File: config.mk
export PLATFORM = asap7
export DESIGN_NAME = md_phase_sequencer
export DESIGN_NICKNAME = d
export VERILOG_FILES = /design/src/rtl/md_phase_sequencer.sv
export SDC_FILE = /design/constraint.sdc
export NUM_CORES = 1
export LEC_CHECK = 0
export BUFFER_PORTS_ARGS = -buffer_cell BUFx2_ASAP7_75t_R
export CORE_MARGIN = 1
export CORE_UTILIZATION = 40
export CORNER = TC
export CTS_CLUSTER_DIAMETER = 15
export DETAILED_ROUTE_END_ITERATION = 12
export GPL_TIMING_DRIVEN = 0
export SLEW_MARGIN = 40
export SYNTH_ARGS = -nofsm -noshare
export SYNTH_HDL_FRONTEND = slang
export SYNTH_SLANG_ARGS = --single-unit
File: constraint.sdc
# times in ps, capacitances in fF
create_clock -name clk -period 473 [get_ports clk]
set_input_delay 94.6 -clock clk [delete_from_list [all_inputs] [get_ports clk]]
set_output_delay 94.6 -clock clk [all_outputs]
set_load 10 [all_outputs]
File: src/rtl/md_phase_sequencer.sv
// md_phase_sequencer: per-timestep force/velocity/position phase controller with done-mask collection and watchdog.
module md_phase_sequencer #(
  parameter int N_CELL = 27,
  parameter int TS_W   = 32,
  parameter int WDOG_W = 24
) (
  input  logic                clk,
  input  logic                reset,
  input  logic                start,
  input  logic [TS_W-1:0]     n_steps,
  output logic                p1_ready,
  input  logic [N_CELL-1:0]   p1_done,
  output logic                p2_ready,
  input  logic [N_CELL-1:0]   p2_done,
  output logic                p3_ready,
  input  logic [2*N_CELL-1:0] p3_done,
  output logic                double_buffer,
  output logic [TS_W-1:0]     step_count,
  output logic                busy,
  output logic                run_done,
  output logic                timeout_err
);
  localparam logic [3:0] IDLE     = 4'd0;
  localparam logic [3:0] P1_START = 4'd1;
  localparam logic [3:0] P1_WAIT  = 4'd2;
  localparam logic [3:0] P2_START = 4'd3;
  localparam logic [3:0] P2_WAIT  = 4'd4;
  localparam logic [3:0] P3_START = 4'd5;
  localparam logic [3:0] P3_WAIT  = 4'd6;
  localparam logic [3:0] SWAP     = 4'd7;
  localparam logic [3:0] FINISH   = 4'd8;

  logic [3:0]          state, state_nxt;
  logic [2*N_CELL-1:0] mask, cur_done, acc;
  logic [WDOG_W-1:0]   wdog, wdog_inc;
  logic [TS_W-1:0]     n_reg;
  logic                is_start, is_wait, full, expire;

  // Phases 1/2 only fill the low half of the shared mask; the upper half is forced complete.
  always_comb begin
    is_start  = state == P1_START || state == P2_START || state == P3_START;
    is_wait   = state == P1_WAIT || state == P2_WAIT || state == P3_WAIT;
    cur_done  = state == P1_WAIT ? {{N_CELL{1'b1}}, p1_done} :
                state == P2_WAIT ? {{N_CELL{1'b1}}, p2_done} : p3_done;
    acc       = mask | cur_done;
    full      = &acc;
    wdog_inc  = wdog + WDOG_W'(1);
    expire    = &wdog_inc;
    state_nxt = state;
    case (state)
      IDLE:     if (start) state_nxt = n_steps == '0 ? FINISH : P1_START;
      P1_START: state_nxt = P1_WAIT;
      P1_WAIT:  state_nxt = full ? P2_START : expire ? FINISH : P1_WAIT;
      P2_START: state_nxt = P2_WAIT;
      P2_WAIT:  state_nxt = full ? P3_START : expire ? FINISH : P2_WAIT;
      P3_START: state_nxt = P3_WAIT;
      P3_WAIT:  state_nxt = full ? SWAP : expire ? FINISH : P3_WAIT;
      SWAP:     state_nxt = step_count + TS_W'(1) == n_reg ? FINISH : P1_START;
      FINISH:   state_nxt = IDLE;
      default:  state_nxt = IDLE;
    endcase
  end

  always_ff @(posedge clk) begin
    if (reset) begin
      state         <= IDLE;
      mask          <= '0;
      wdog          <= '0;
      n_reg         <= '0;
      step_count    <= '0;
      double_buffer <= 1'b0;
      timeout_err   <= 1'b0;
      p1_ready      <= 1'b0;
      p2_ready      <= 1'b0;
      p3_ready      <= 1'b0;
      busy          <= 1'b0;
      run_done      <= 1'b0;
    end else begin
      state    <= state_nxt;
      p1_ready <= state_nxt == P1_START;
      p2_ready <= state_nxt == P2_START;
      p3_ready <= state_nxt == P3_START;
      busy     <= state_nxt != IDLE;
      run_done <= state_nxt == FINISH;
      if (state == IDLE && start) begin
        n_reg       <= n_steps;
        step_count  <= '0;
        timeout_err <= 1'b0;
      end
      if (is_start) begin
        mask <= '0;
        wdog <= '0;
      end
      if (is_wait) begin
        mask <= acc;
        wdog <= wdog_inc;
      end
      if (is_wait && !full && expire) timeout_err <= 1'b1;
      if (state == SWAP) begin
        double_buffer <= ~double_buffer;
        step_count    <= step_count + TS_W'(1);
      end
    end
  end
endmodule
==> results of run 1 <==
==> layer usage <==
layer	up-vias	global-route usage (%)	wire length [µm]
M3	768	22.8	2010
M7	-	0	0
M5	2	3.46	173
M2	6635	25.4	1570
M1	4636	-	-
M4	153	2.22	339
M6	0	0	0
==> area by class of cell <==
class                           count  area (µm²)
Tap cell                          140        4.08
Sequential cell                   153        44.7
Clock buffer                       24        4.65
Inverter                          123        5.38
Clock inverter                      8       0.685
Buffer                             91        7.32
Multi-Input combinational cell    814        87.7
Timing Repair Buffer              204        15.2
Fill cell                        2008         189
==> cell families after synthesis <==
kind of cell           after synthesis  share of synthesized area, %
AND/OR/NAND/NOR                    424                          27.1
buffers and inverters              215                          8.61
XOR/XNOR                            44                          4.94
flip-flops                         153                          30.9
AO/OA/AOI/OAI                      346                          28.4
==> what timing repair did <==
action	in CTS	in global routing
gates cloned	1	1
setup buffers	4	18
resized for setup	11	13
endpoints found under the setup margin	4	5
pin swaps	2	16
==> through the flow <==
| step | setup WS (ps) | util, % | hold slack, ps | instances |
|---|---|---|---|---|
| 3_5_place_dp | -16.3 | 45.1 | 66.1 | 1502 |
| 2_1_floorplan | 23.7 | - | 63.8 | 1182 |
| 4_1_cts | 0.394 | 46.8 | 36.8 | 1539 |
| 5_1_grt | -4.84 | 47.4 | 33.5 | 1557 |
| 6_report | 0.390 | 47.4 | 40.1 | 1557 |
| 3_3_place_gp | -18.5 | 45.1 | 65.9 | 1502 |
==> cells in the final DEF, fill, tap and decap left out, types with 6 or more instances in the layout <==
| cell type | Yosys | final |
|---|---|---|
| AND2x2 | 55 | 55 |
| AND3x1 | 43 | 43 |
| AND4x1 | 17 | 17 |
| AO21x1 | 75 | 74 |
| AO221x1 | 22 | 22 |
| AO22x1 | 17 | 17 |
| AOI21x1 | 27 | 27 |
| AOI22x1 | 13 | 13 |
| BUFx10 | 0 | 16 |
| BUFx2 | 81 | 262 |
| BUFx3 | 6 | 27 |
| BUFx6f | 2 | 7 |
| DFFHQNx1 | 153 | 147 |
| DFFHQNx2 | 0 | 6 |
| INVx1 | 123 | 123 |
| NAND2x1 | 55 | 54 |
| NOR2x1 | 75 | 74 |
| OA211x2 | 46 | 46 |
| OA21x2 | 74 | 74 |
| OA31x2 | 9 | 9 |
| OAI21x1 | 25 | 25 |
| OAI22x1 | 20 | 20 |
| OR2x2 | 37 | 37 |
| OR3x1 | 57 | 57 |
| OR4x1 | 54 | 53 |
| OR5x1 | 22 | 22 |
| XNOR2x2 | 22 | 22 |
| XOR2x2 | 17 | 17 |
==> worst max-delay path by stage <==
stage / from / to / slack, ps / depth (start not counted)
after global routing: step_count[1] / p1_ready / -5 / 11
after floorplan: step_count[2] / run_done / 24 / 11
after global placement: step_count[2] / p1_ready / -18 / 11
after CTS: step_count[0] / p1_ready / 0.4 / 12
final: step_count[7] / p1_ready / 0.4 / 11
after detailed placement: step_count[2] / run_done / -16 / 11
==> power by group through the flow <==
| stage | clock network [mW] | logic [mW] | registers, mW |
|---|---|---|---|
| final | 0.370 | 0.223 | 0.425 |
| after global routing | 0.383 | 0.233 | 0.426 |
| after CTS | 0.371 | 0.223 | 0.425 |
| after detailed placement | 0 | 0.221 | 0.438 |
| after global placement | 0 | 0.221 | 0.438 |
| after floorplan | 0 | 0.172 | 0.435 |
==> critical path: cells and delay by family (launching register included) <==
kind / cells / cell delay (ps)
compound gates: 2 / 70
xor+xnor: 1 / 34
buf+inv: 2 / 49
flops: 1 / 53
simple gates: 6 / 257
==> summary.txt, run 1 <==
Finish
  • Proportion of layout cells with a drive suffix above 1: 42.8%
  • Synth-to-layout area growth: 17.5%
  • Fin nets: approximately 1500
  • Cell area after layout: 170 µm²
  • Max reg flops: 54
  • Inserted Diodes: 0

Synth
  • Mapped Cells: between 1000 and 1500
  • Unique masters post-synth: 38
  • Top-count cell post-synth: DFFHQNx1
  • Commonest cells post-synth: 153 x DFFHQNx1, 123 x INVx1, 81 x BUFx2
  • Synth async-reset ratio: 0%
  • Dominant cells by area after synthesis: DFFHQNx1 31%, OA21x2 5.2%, AO21x1 4.5%
  • Share of the synthesized area in the top cell type: between 30 and 40%
  • Register area share after synthesis: 30.9%
  • Net count after synthesis: about 1300
  • Ys flop type: DFFHQNx1
  • Ys Warns: 1
  • Yosys reg bits: 153
  • Synth Area per Inst: ~0.12 µm²
  • Leading area contributor after synthesis: DFFHQNx1
  • Netlist Area Pre-Place: around 140 µm²

STA
  • Final period utilization: 99.9%
  • Max Freq: approximately 2.1 GHz
  • Final hold violations: 0
  • Crit path time final: between 400 and 500 ps
  • Setup_tns: 0 ps
  • Final setup fails: 0
  • Max-slew violations: 0
  • Unrepaired setup endpoints after global routing: yes
  • Relative slew slack: a little under three quarters
  • Setup Skew: 6.15 ps
  • Actual slew at the worst max-slew pin: 89.9 ps

Route
  • DR vias: 12200
  • 1st-iter DRT viols: 292
  • Drt via density: a little under 8
  • Post-route ant nets: 0
  • TritonRoute pass-1 iters: 4
  • DR DRC count: 0
  • Drt wl/cell: 2.63 µm
  • Routed WL: 4090 µm

Clock tree
  • Max clock buf depth: 2
  • Clk sinks: 153
  • # hold bufs at CTS: 0
  • Worst-skew pair later-pin latency: 87 ps
  • Clk slew on worst S/H paths: 18 ps
  • Clk root buf: BUFx4
  • CTS tree: done
  • # H-tree levels: 4
  • Cts bufs inserted: 17

Critical path
  • Crit path top cell by count: OR4x1
  • Reg2reg setup slack: ~0.4 ps
  • Setup crit end kind: register
  • Register-to-Register Path Depth: 11
  • Crit path kind: reg2reg
  • Worst R2R Start: step_count[7]
  • Crit-path cells: BUFx6f, OR4x2, BUFx3, OR4x1, NOR3x1, OA21x2, XNOR2x2, OR5x1, OR4x1, AO221x1, AND5x2
  • Crit-path max cell delay: 56 ps
  • Crit path launch type: register
  • CP Data Arrival Time: about 550 ps
  • Worst path slowest cell: OR4x2
  • R2R Path End: p1_ready
  • Worst Path Max Fanout: 7
  • CP required: ~550 ps

Floorplan
  • Die area: roughly 440 µm²
  • Initial core utilization: between 40% and 50%
  • Num rows: 70
  • DIE WIDTH: between 20 and 25 µm
  • Core Box Area: between 300 and 400 µm²
  • Die Ht: 21 µm
  • Top Ports: ~180

Power
  • Pwr Total: 1.02 mW
  • Cell Pwr Density: between 5000 and 6000 nW/µm²
  • Peak supply drop: 2.40 mV
  • Combinational share of power: between 20% and 30%
  • Sw Share: roughly 29%
  • Psw: 0.291 mW
  • Seq pwr share: between 40% and 50%
  • Pleak: about 160 nW
  • Cell-internal power: 0.727 mW
  • Clock share of power: 36.3%

Hold path
  • HP Class: in2reg
  • Hold path depth: 2
  • Worst Hold End: n_reg[9]
  • Hold path start: n_steps[9]

Placement
  • DP Wirelength: 3150 µm
  • GPL Wtd Cong: roughly 0.60
  • Dpl cell area: 162 µm²
  • IO Port Bufs: 180

Global route
  • Vias in the first global route: 11200
  • First-pass GRT wire length: roughly 6000 µm
  • Largest net degree at the start of global routing: 17
  • Remaining global-route overflow: 0
  • Tot GR Track Use: 11.1%

Outcome
  • Status: finished clean

Run
  • Maxcap violations: 0
Note: power is estimated with default switching activity, not from simulation.
==> inputs of run 2 (changes only) <==
SETUP_SLACK_MARGIN = 10.0   (was default)
clock period = 400 ps   (was 473 ps; I/O delays follow)
==> run 2 against run 1 <==
  * Combinational power increased by 21%
  * Wire length up 0.76%
  * The run now ends with setup timing unresolved
  * First-iteration DRC count is 9.2% lower
  * Final area grew 1.2%
  * Clock-buffer cell count grew 1
  * Total power grew 25%
  * Core utilization increased by 0.55 points
  * Worst hold slack got worse by 17 ps
  * Maximum frequency shrank 3.0%
  * Via count up 0.24%
  * Non-clock buffer count rose by 2
==> summary.txt, run 2 (same netlist as run 1, synthesis figures left out) <==
Run
  • Maxcap violations: 0

Global route
  • Vias in the first global route: 11100
  • Remaining global-route overflow: 0
  • First-pass GRT wire length: roughly 6000 µm
  • Largest net degree at the start of global routing: 17
  • Tot GR Track Use: about 11%

Critical path
  • Worst Path Max Fanout: 10
  • Worst R2R Start: step_count[5]
  • Setup crit end kind: register
  • CP required: 478 ps
  • R2R Path End: p1_ready
  • Reg2reg setup slack: -87 ps
  • Crit path launch type: register
  • Register-to-Register Path Depth: 12
  • Crit path kind: reg2reg
  • Setup crit start: step_count[5]
  • CP Data Arrival Time: 566 ps

Floorplan
  • Die Ht: 21 µm
  • DIE WIDTH: approximately 21 µm
  • Top Ports: 182
  • Core Box Area: 358 µm²
  • Die area: 441 µm²
  • Num rows: 70
  • Initial core utilization: 40.3%

STA
  • Actual slew at the worst max-slew pin: 76.8 ps
  • Setup_tns: -472 ps
  • Crit path time final: 487 ps
  • Final period utilization: 122%
  • Setup Skew: 6.79 ps
  • Final hold violations: 0
  • Final setup fails: 8
  • Max-slew violations: 0
  • Min Hold Slack: around 23 ps
  • Relative slew slack: 76.0%
  • Final worst setup slack: -87.1 ps
  • Unrepaired setup endpoints after global routing: yes
  • Max Freq: 2.05 GHz

Hold path
  • Worst Hold End: n_reg[13]
  • Hold path depth: 2
  • Hold path start: n_steps[13]
  • HP Class: in2reg

Route
  • Drt wl/cell: 2.64 µm
  • 1st-iter DRT viols: about 270
  • Post-route ant nets: 0
  • Routed WL: roughly 4100 µm
  • Drt via density: 7.84
  • DR DRC count: 0
  • TritonRoute pass-1 iters: 6
  • DR vias: 12200

Clock tree
  • # hold bufs at CTS: 0
  • Clk root buf: BUFx4
  • Worst-skew pair later-pin latency: 89 ps
  • Clk sinks: 153
  • Cts bufs inserted: 17
  • # H-tree levels: 4
  • CTS tree: done
  • Clk slew on worst S/H paths: 20 ps
  • Max clock buf depth: 2

Finish
  • Max reg flops: 54
  • Cell area after layout: 172 µm²
  • FF/Latch Area: 44.7 µm²
  • Synth-to-layout area growth: 18.9%
  • Most frequent cells in the layout: 250 x BUFx2, 150 x DFFHQNx1, 121 x INVx1
  • Fillers: 1913
  • Proportion of layout cells with a drive suffix above 1: 42.9%
  • Commonest non-fill, non-tap cell in the layout: BUFx2
  • Core Util, Final: 47.9%
  • Layout Cells excl Fill: 1559
  • Fin nets: between 1500 and 2000
  • Inserted Diodes: 0
  • Multi-input logic area: 87.9 µm²

Outcome
  • Failing checks: setup timing
  • Status: finished with violations

Placement
  • Dpl cell area: 162 µm²
  • IO Port Bufs: 180
  • Placed cell count: 1502
  • DP Wirelength: about 3100 µm
  • GPL Wtd Cong: around 0.6

Power
  • Clock share of power: 39.7%
  • Pleak: 164 nW
  • Cell-internal power: 0.919 mW
  • Sw Share: approximately 28%
  • Seq pwr share: 39.2%
  • Cell Pwr Density: about 7400 nW/µm²
  • Peak supply drop: 3.76 mV
  • Combinational share of power: 21.1%
  • Psw: 0.358 mW
[run 2: cell count changes in the layout (fill, tap and decap cells not counted), sizes merged]
| cell | previous run | this run |
|---|---|---|
| CKINVDC | 0 | 1 |
| BUF | 319 | 322 |
| INV | 131 | 129 |
[run 2: cell type report]
| class | instances | share of cell area (%) |
|---|---|---|
| well taps | 140 | 2.38 |
| repair buffers | 205 | 8.91 |
| flip-flops and latches | 153 | 26.0 |
| clock inverters | 7 | 0.544 |
| inverters | 123 | 3.16 |
| multi-input cells | 814 | 51.2 |
| plain buffers | 92 | 4.52 |
| clock buffers | 25 | 3.25 |
[run 2: repair_timing]
item | in CTS | in global routing
setup buffers | 17 | 7
gates cloned | 1 | 0
endpoints found under the setup margin | 57 | 31
pin swaps | 11 | 7
resized for setup | 24 | 14
[run 2: worst max-delay path, stage by stage (launching register included)]
cell      delay (ps)
DFFHQNx1          49
BUFx2             32
OR2x2             27
BUFx2             31
OR4x1             53
BUFx6f            28
NOR2x2            14
XNOR2x2           39
OR4x1             41
OR5x1             48
OR4x1             47
AO221x1           37
AND5x1            26
[run 2: per-stage QoR]
stage	total power [mW]	setup WS, ps
after global placement	0.779	-85.7
after CTS	1.28	-83.0
after detailed placement	0.779	-86.8
final	1.28	-87.1
after global routing	1.31	-92.0
after floorplan	0.718	-40.1
[run 2: power by group through the flow]
stage / logic, mW / registers [mW] / clock network [mW]
after global placement: 0.262 / 0.517 / 0
after CTS: 0.267 / 0.502 / 0.509
after global routing: 0.281 / 0.501 / 0.523
after floorplan: 0.203 / 0.514 / 0
final: 0.269 / 0.501 / 0.506
after detailed placement: 0.262 / 0.517 / 0
[run 2: how the worst max path moves through the flow]
stage / endpoint / slack [ps] / depth (start not counted)
2_1_floorplan: run_done / -40 / 11
3_3_place_gp: p1_ready / -86 / 11
3_5_place_dp: p1_ready / -87 / 11
4_1_cts: p1_ready / -83 / 12
5_1_grt: p1_ready / -92 / 12
6_report: p1_ready / -87 / 12
[run 2: metal layers]
layer  vias to the layer above  global-route usage [%]  wire length, µm
M5                           0                    3.49              172
M3                         779                    23.1             2030
M6                           0                       0                0
M2                        6643                    24.8             1560
M7                           -                       0                0
M4                         160                    2.72              367
M1                        4641                       -                -
==> inputs of run 3 (changes only) <==
CORE_ASPECT_RATIO = 1.25   (was default)
CORE_UTILIZATION = 45   (was 40)
PLACE_DENSITY = 0.7   (was default)
==> run 3 against run 2 <==
  * The flow still finishes with violations (setup timing)
  * Combinational power is essentially flat
  * Sequential share of layout area about the same
  * Die area fell by 10%
  * First-iteration DRC count fell by 1.9%
  * Clock skew decreased by 0.40 ps
  * Sequential power is essentially flat
  * Non-clock buffer count grew 2
  * Final cell count is 0.51% higher
  * Setup slack better by 20 ps
  * Flip-flop and latch count is the same
  * Core utilization grew 6.5 points
  * Largest cell class unchanged
==> summary.txt, run 3 (same netlist as run 1, synthesis figures left out) <==
Outcome
  • Status: finished with violations
  • Failing checks: setup timing

STA
  • Final period utilization: 117%
  • Max-slew violations: 0
  • Final hold violations: 0
  • Actual slew at the worst max-slew pin: 77.1 ps
  • Max Freq: 2.14 GHz
  • Final worst setup slack: -67.1 ps
  • Setup Skew: 6.39 ps
  • Unrepaired setup endpoints after global routing: yes
  • Crit path time final: between 400 and 500 ps
  • Final setup fails: 8
  • Min Hold Slack: 23.9 ps
  • Relative slew slack: 75.9%

Placement
  • DP Wirelength: 3030 µm
  • IO Port Bufs: 180
  • Dpl cell area: 162 µm²
  • Placed cell count: 1508
  • GPL Wtd Cong: 0.599

Critical path
  • Worst path slowest cell: DFFHQNx1
  • CP Buf/Inv Count: 3
  • Crit path launch type: register
  • Cell family with most CP delay: simple AND/OR/NAND/NOR gates
  • CP required: 480 ps
  • CP Data Arrival Time: between 500 and 600 ps
  • Crit-path cells: BUFx6f, OR5x1, BUFx6f, OR4x1, BUFx6f, OR3x1, XNOR2x1, AO222x2, OR4x1, OR4x1, AO221x1, AND5x1
  • Crit path kind: reg2reg
  • Crit-path max cell delay: 53 ps
  • Worst Path Max Fanout: 10
  • Setup crit end kind: register

Route
  • M4 routed WL: 364 µm
  • Post-route ant nets: 0
  • DR vias: roughly 12000
  • DR DRC count: 0
  • Drt via density: 7.79
  • DRT M2 WL: 1340 µm
  • Drt wl/cell: 2.51 µm
  • Routed WL: 3940 µm
  • TritonRoute pass-1 iters: 4
  • M3 wire len: 2060 µm
  • 1st-iter DRT viols: 260

Finish
  • Fin nets: 1551
  • Max reg flops: 54
  • Inserted Diodes: 0
  • Most frequent cells in the layout: 245 x BUFx2, 148 x DFFHQNx1, 121 x INVx1
  • Cell area after layout: 172 µm²
  • Synth-to-layout area growth: 18.8%
  • Commonest non-fill, non-tap cell in the layout: BUFx2
  • Proportion of layout cells with a drive suffix above 1: 43.1%
  • Layout Cells excl Fill: 1567

Global route
  • GR Layer Usage M3: 26.2%
  • Remaining global-route overflow: 0
  • Vias in the first global route: 11500
  • First-pass GRT wire length: 5960 µm
  • Routing usage on M2: 24.8%
  • Tot GR Track Use: 11.9%
  • GRT Max-Usage Layer: M3
  • M4 Usage GRT: 2.73%
  • Largest net degree at the start of global routing: 17

Clock tree
  • Max clock buf depth: 2
  • Clk slew on worst S/H paths: 20 ps
  • CTS tree: done
  • Clk root buf: BUFx4
  • Cts bufs inserted: 17
  • Clk sinks: 153
  • Worst-skew pair later-pin latency: 88 ps
  • # H-tree levels: 4

Power
  • Peak supply drop: 2.99 mV
  • Pwr Total: approximately 1.2 mW
  • Cell Pwr Density: 7210 nW/µm²
  • Pleak: between 150 and 200 nW

Floorplan
  • DIE WIDTH: approximately 18 µm
  • Die area: 397 µm²
  • Num rows: 73
  • Top Ports: 182
  • Die Ht: 22.0 µm
  • Core Box Area: 315 µm²
  • Initial core utilization: 45.8%

Run
  • Maxcap violations: 0

Hold path
  • HP Class: in2reg
## run 3: cell count changes in the layout (fill, tap and decap cells not counted), sizes merged
| cell | change |
|---|---|
| INV | +2 |
## run 3: per-layer routing
metal / vias up / share of wire, %
M7: - / 0
M2: 6629 / 34
M5: 0 / 4.3
M3: 802 / 52
M1: 4644 / -
M4: 129 / 9.2
M6: 0 / 0
## run 3: repair_timing
action,4_1_cts,5_1_grt
setup endpoints to repair,57,27
setup buffers,21,5
hold buffers,0,0
pin swaps,12,1
gates cloned,1,0
gates resized for setup,29,15
## run 3: metrics by stage
stage	worst slack [ps]	util [%]	TNS (ps)
floorplan	-40.1	-	-215
global placement	-77.6	51.4	-1280
detailed placement	-78.5	51.4	-1293
CTS	-62.5	54.1	-362
global route	-72.8	54.4	-453
finish	-67.1	54.4	-397
## run 3: layout make-up
class                      instances  area [µm²]
fill                            1700         144
tap                              146        4.26
buffer                            92        7.89
clock inverter                     9        1.06
sequential                       153        44.7
clock buffer                      23        4.88
timing repair buffer             207        15.5
inverter                         123        5.42
multi-input combinational        814        87.8
## run 3: final timing paths
kind | start | endpoint | slack, ps | depth (start not counted)
setup / recovery | step_count[0] | p1_ready | -67 | 12
hold / removal | n_steps[21] | n_reg[21] | 24 | 2
hold reg to reg | mask[20] | mask[20] | 66 | 3
setup reg to reg | step_count[0] | p1_ready | -67 | 12
## run 3: power breakdown
group | leakage (nW) | internal, mW | switching [mW]
combinational | 121 | 0.129 | 0.140
clock | 8.39 | 0.267 | 0.198
sequential | 34.1 | 0.486 | 0.0158
total | 164 | 0.882 | 0.354
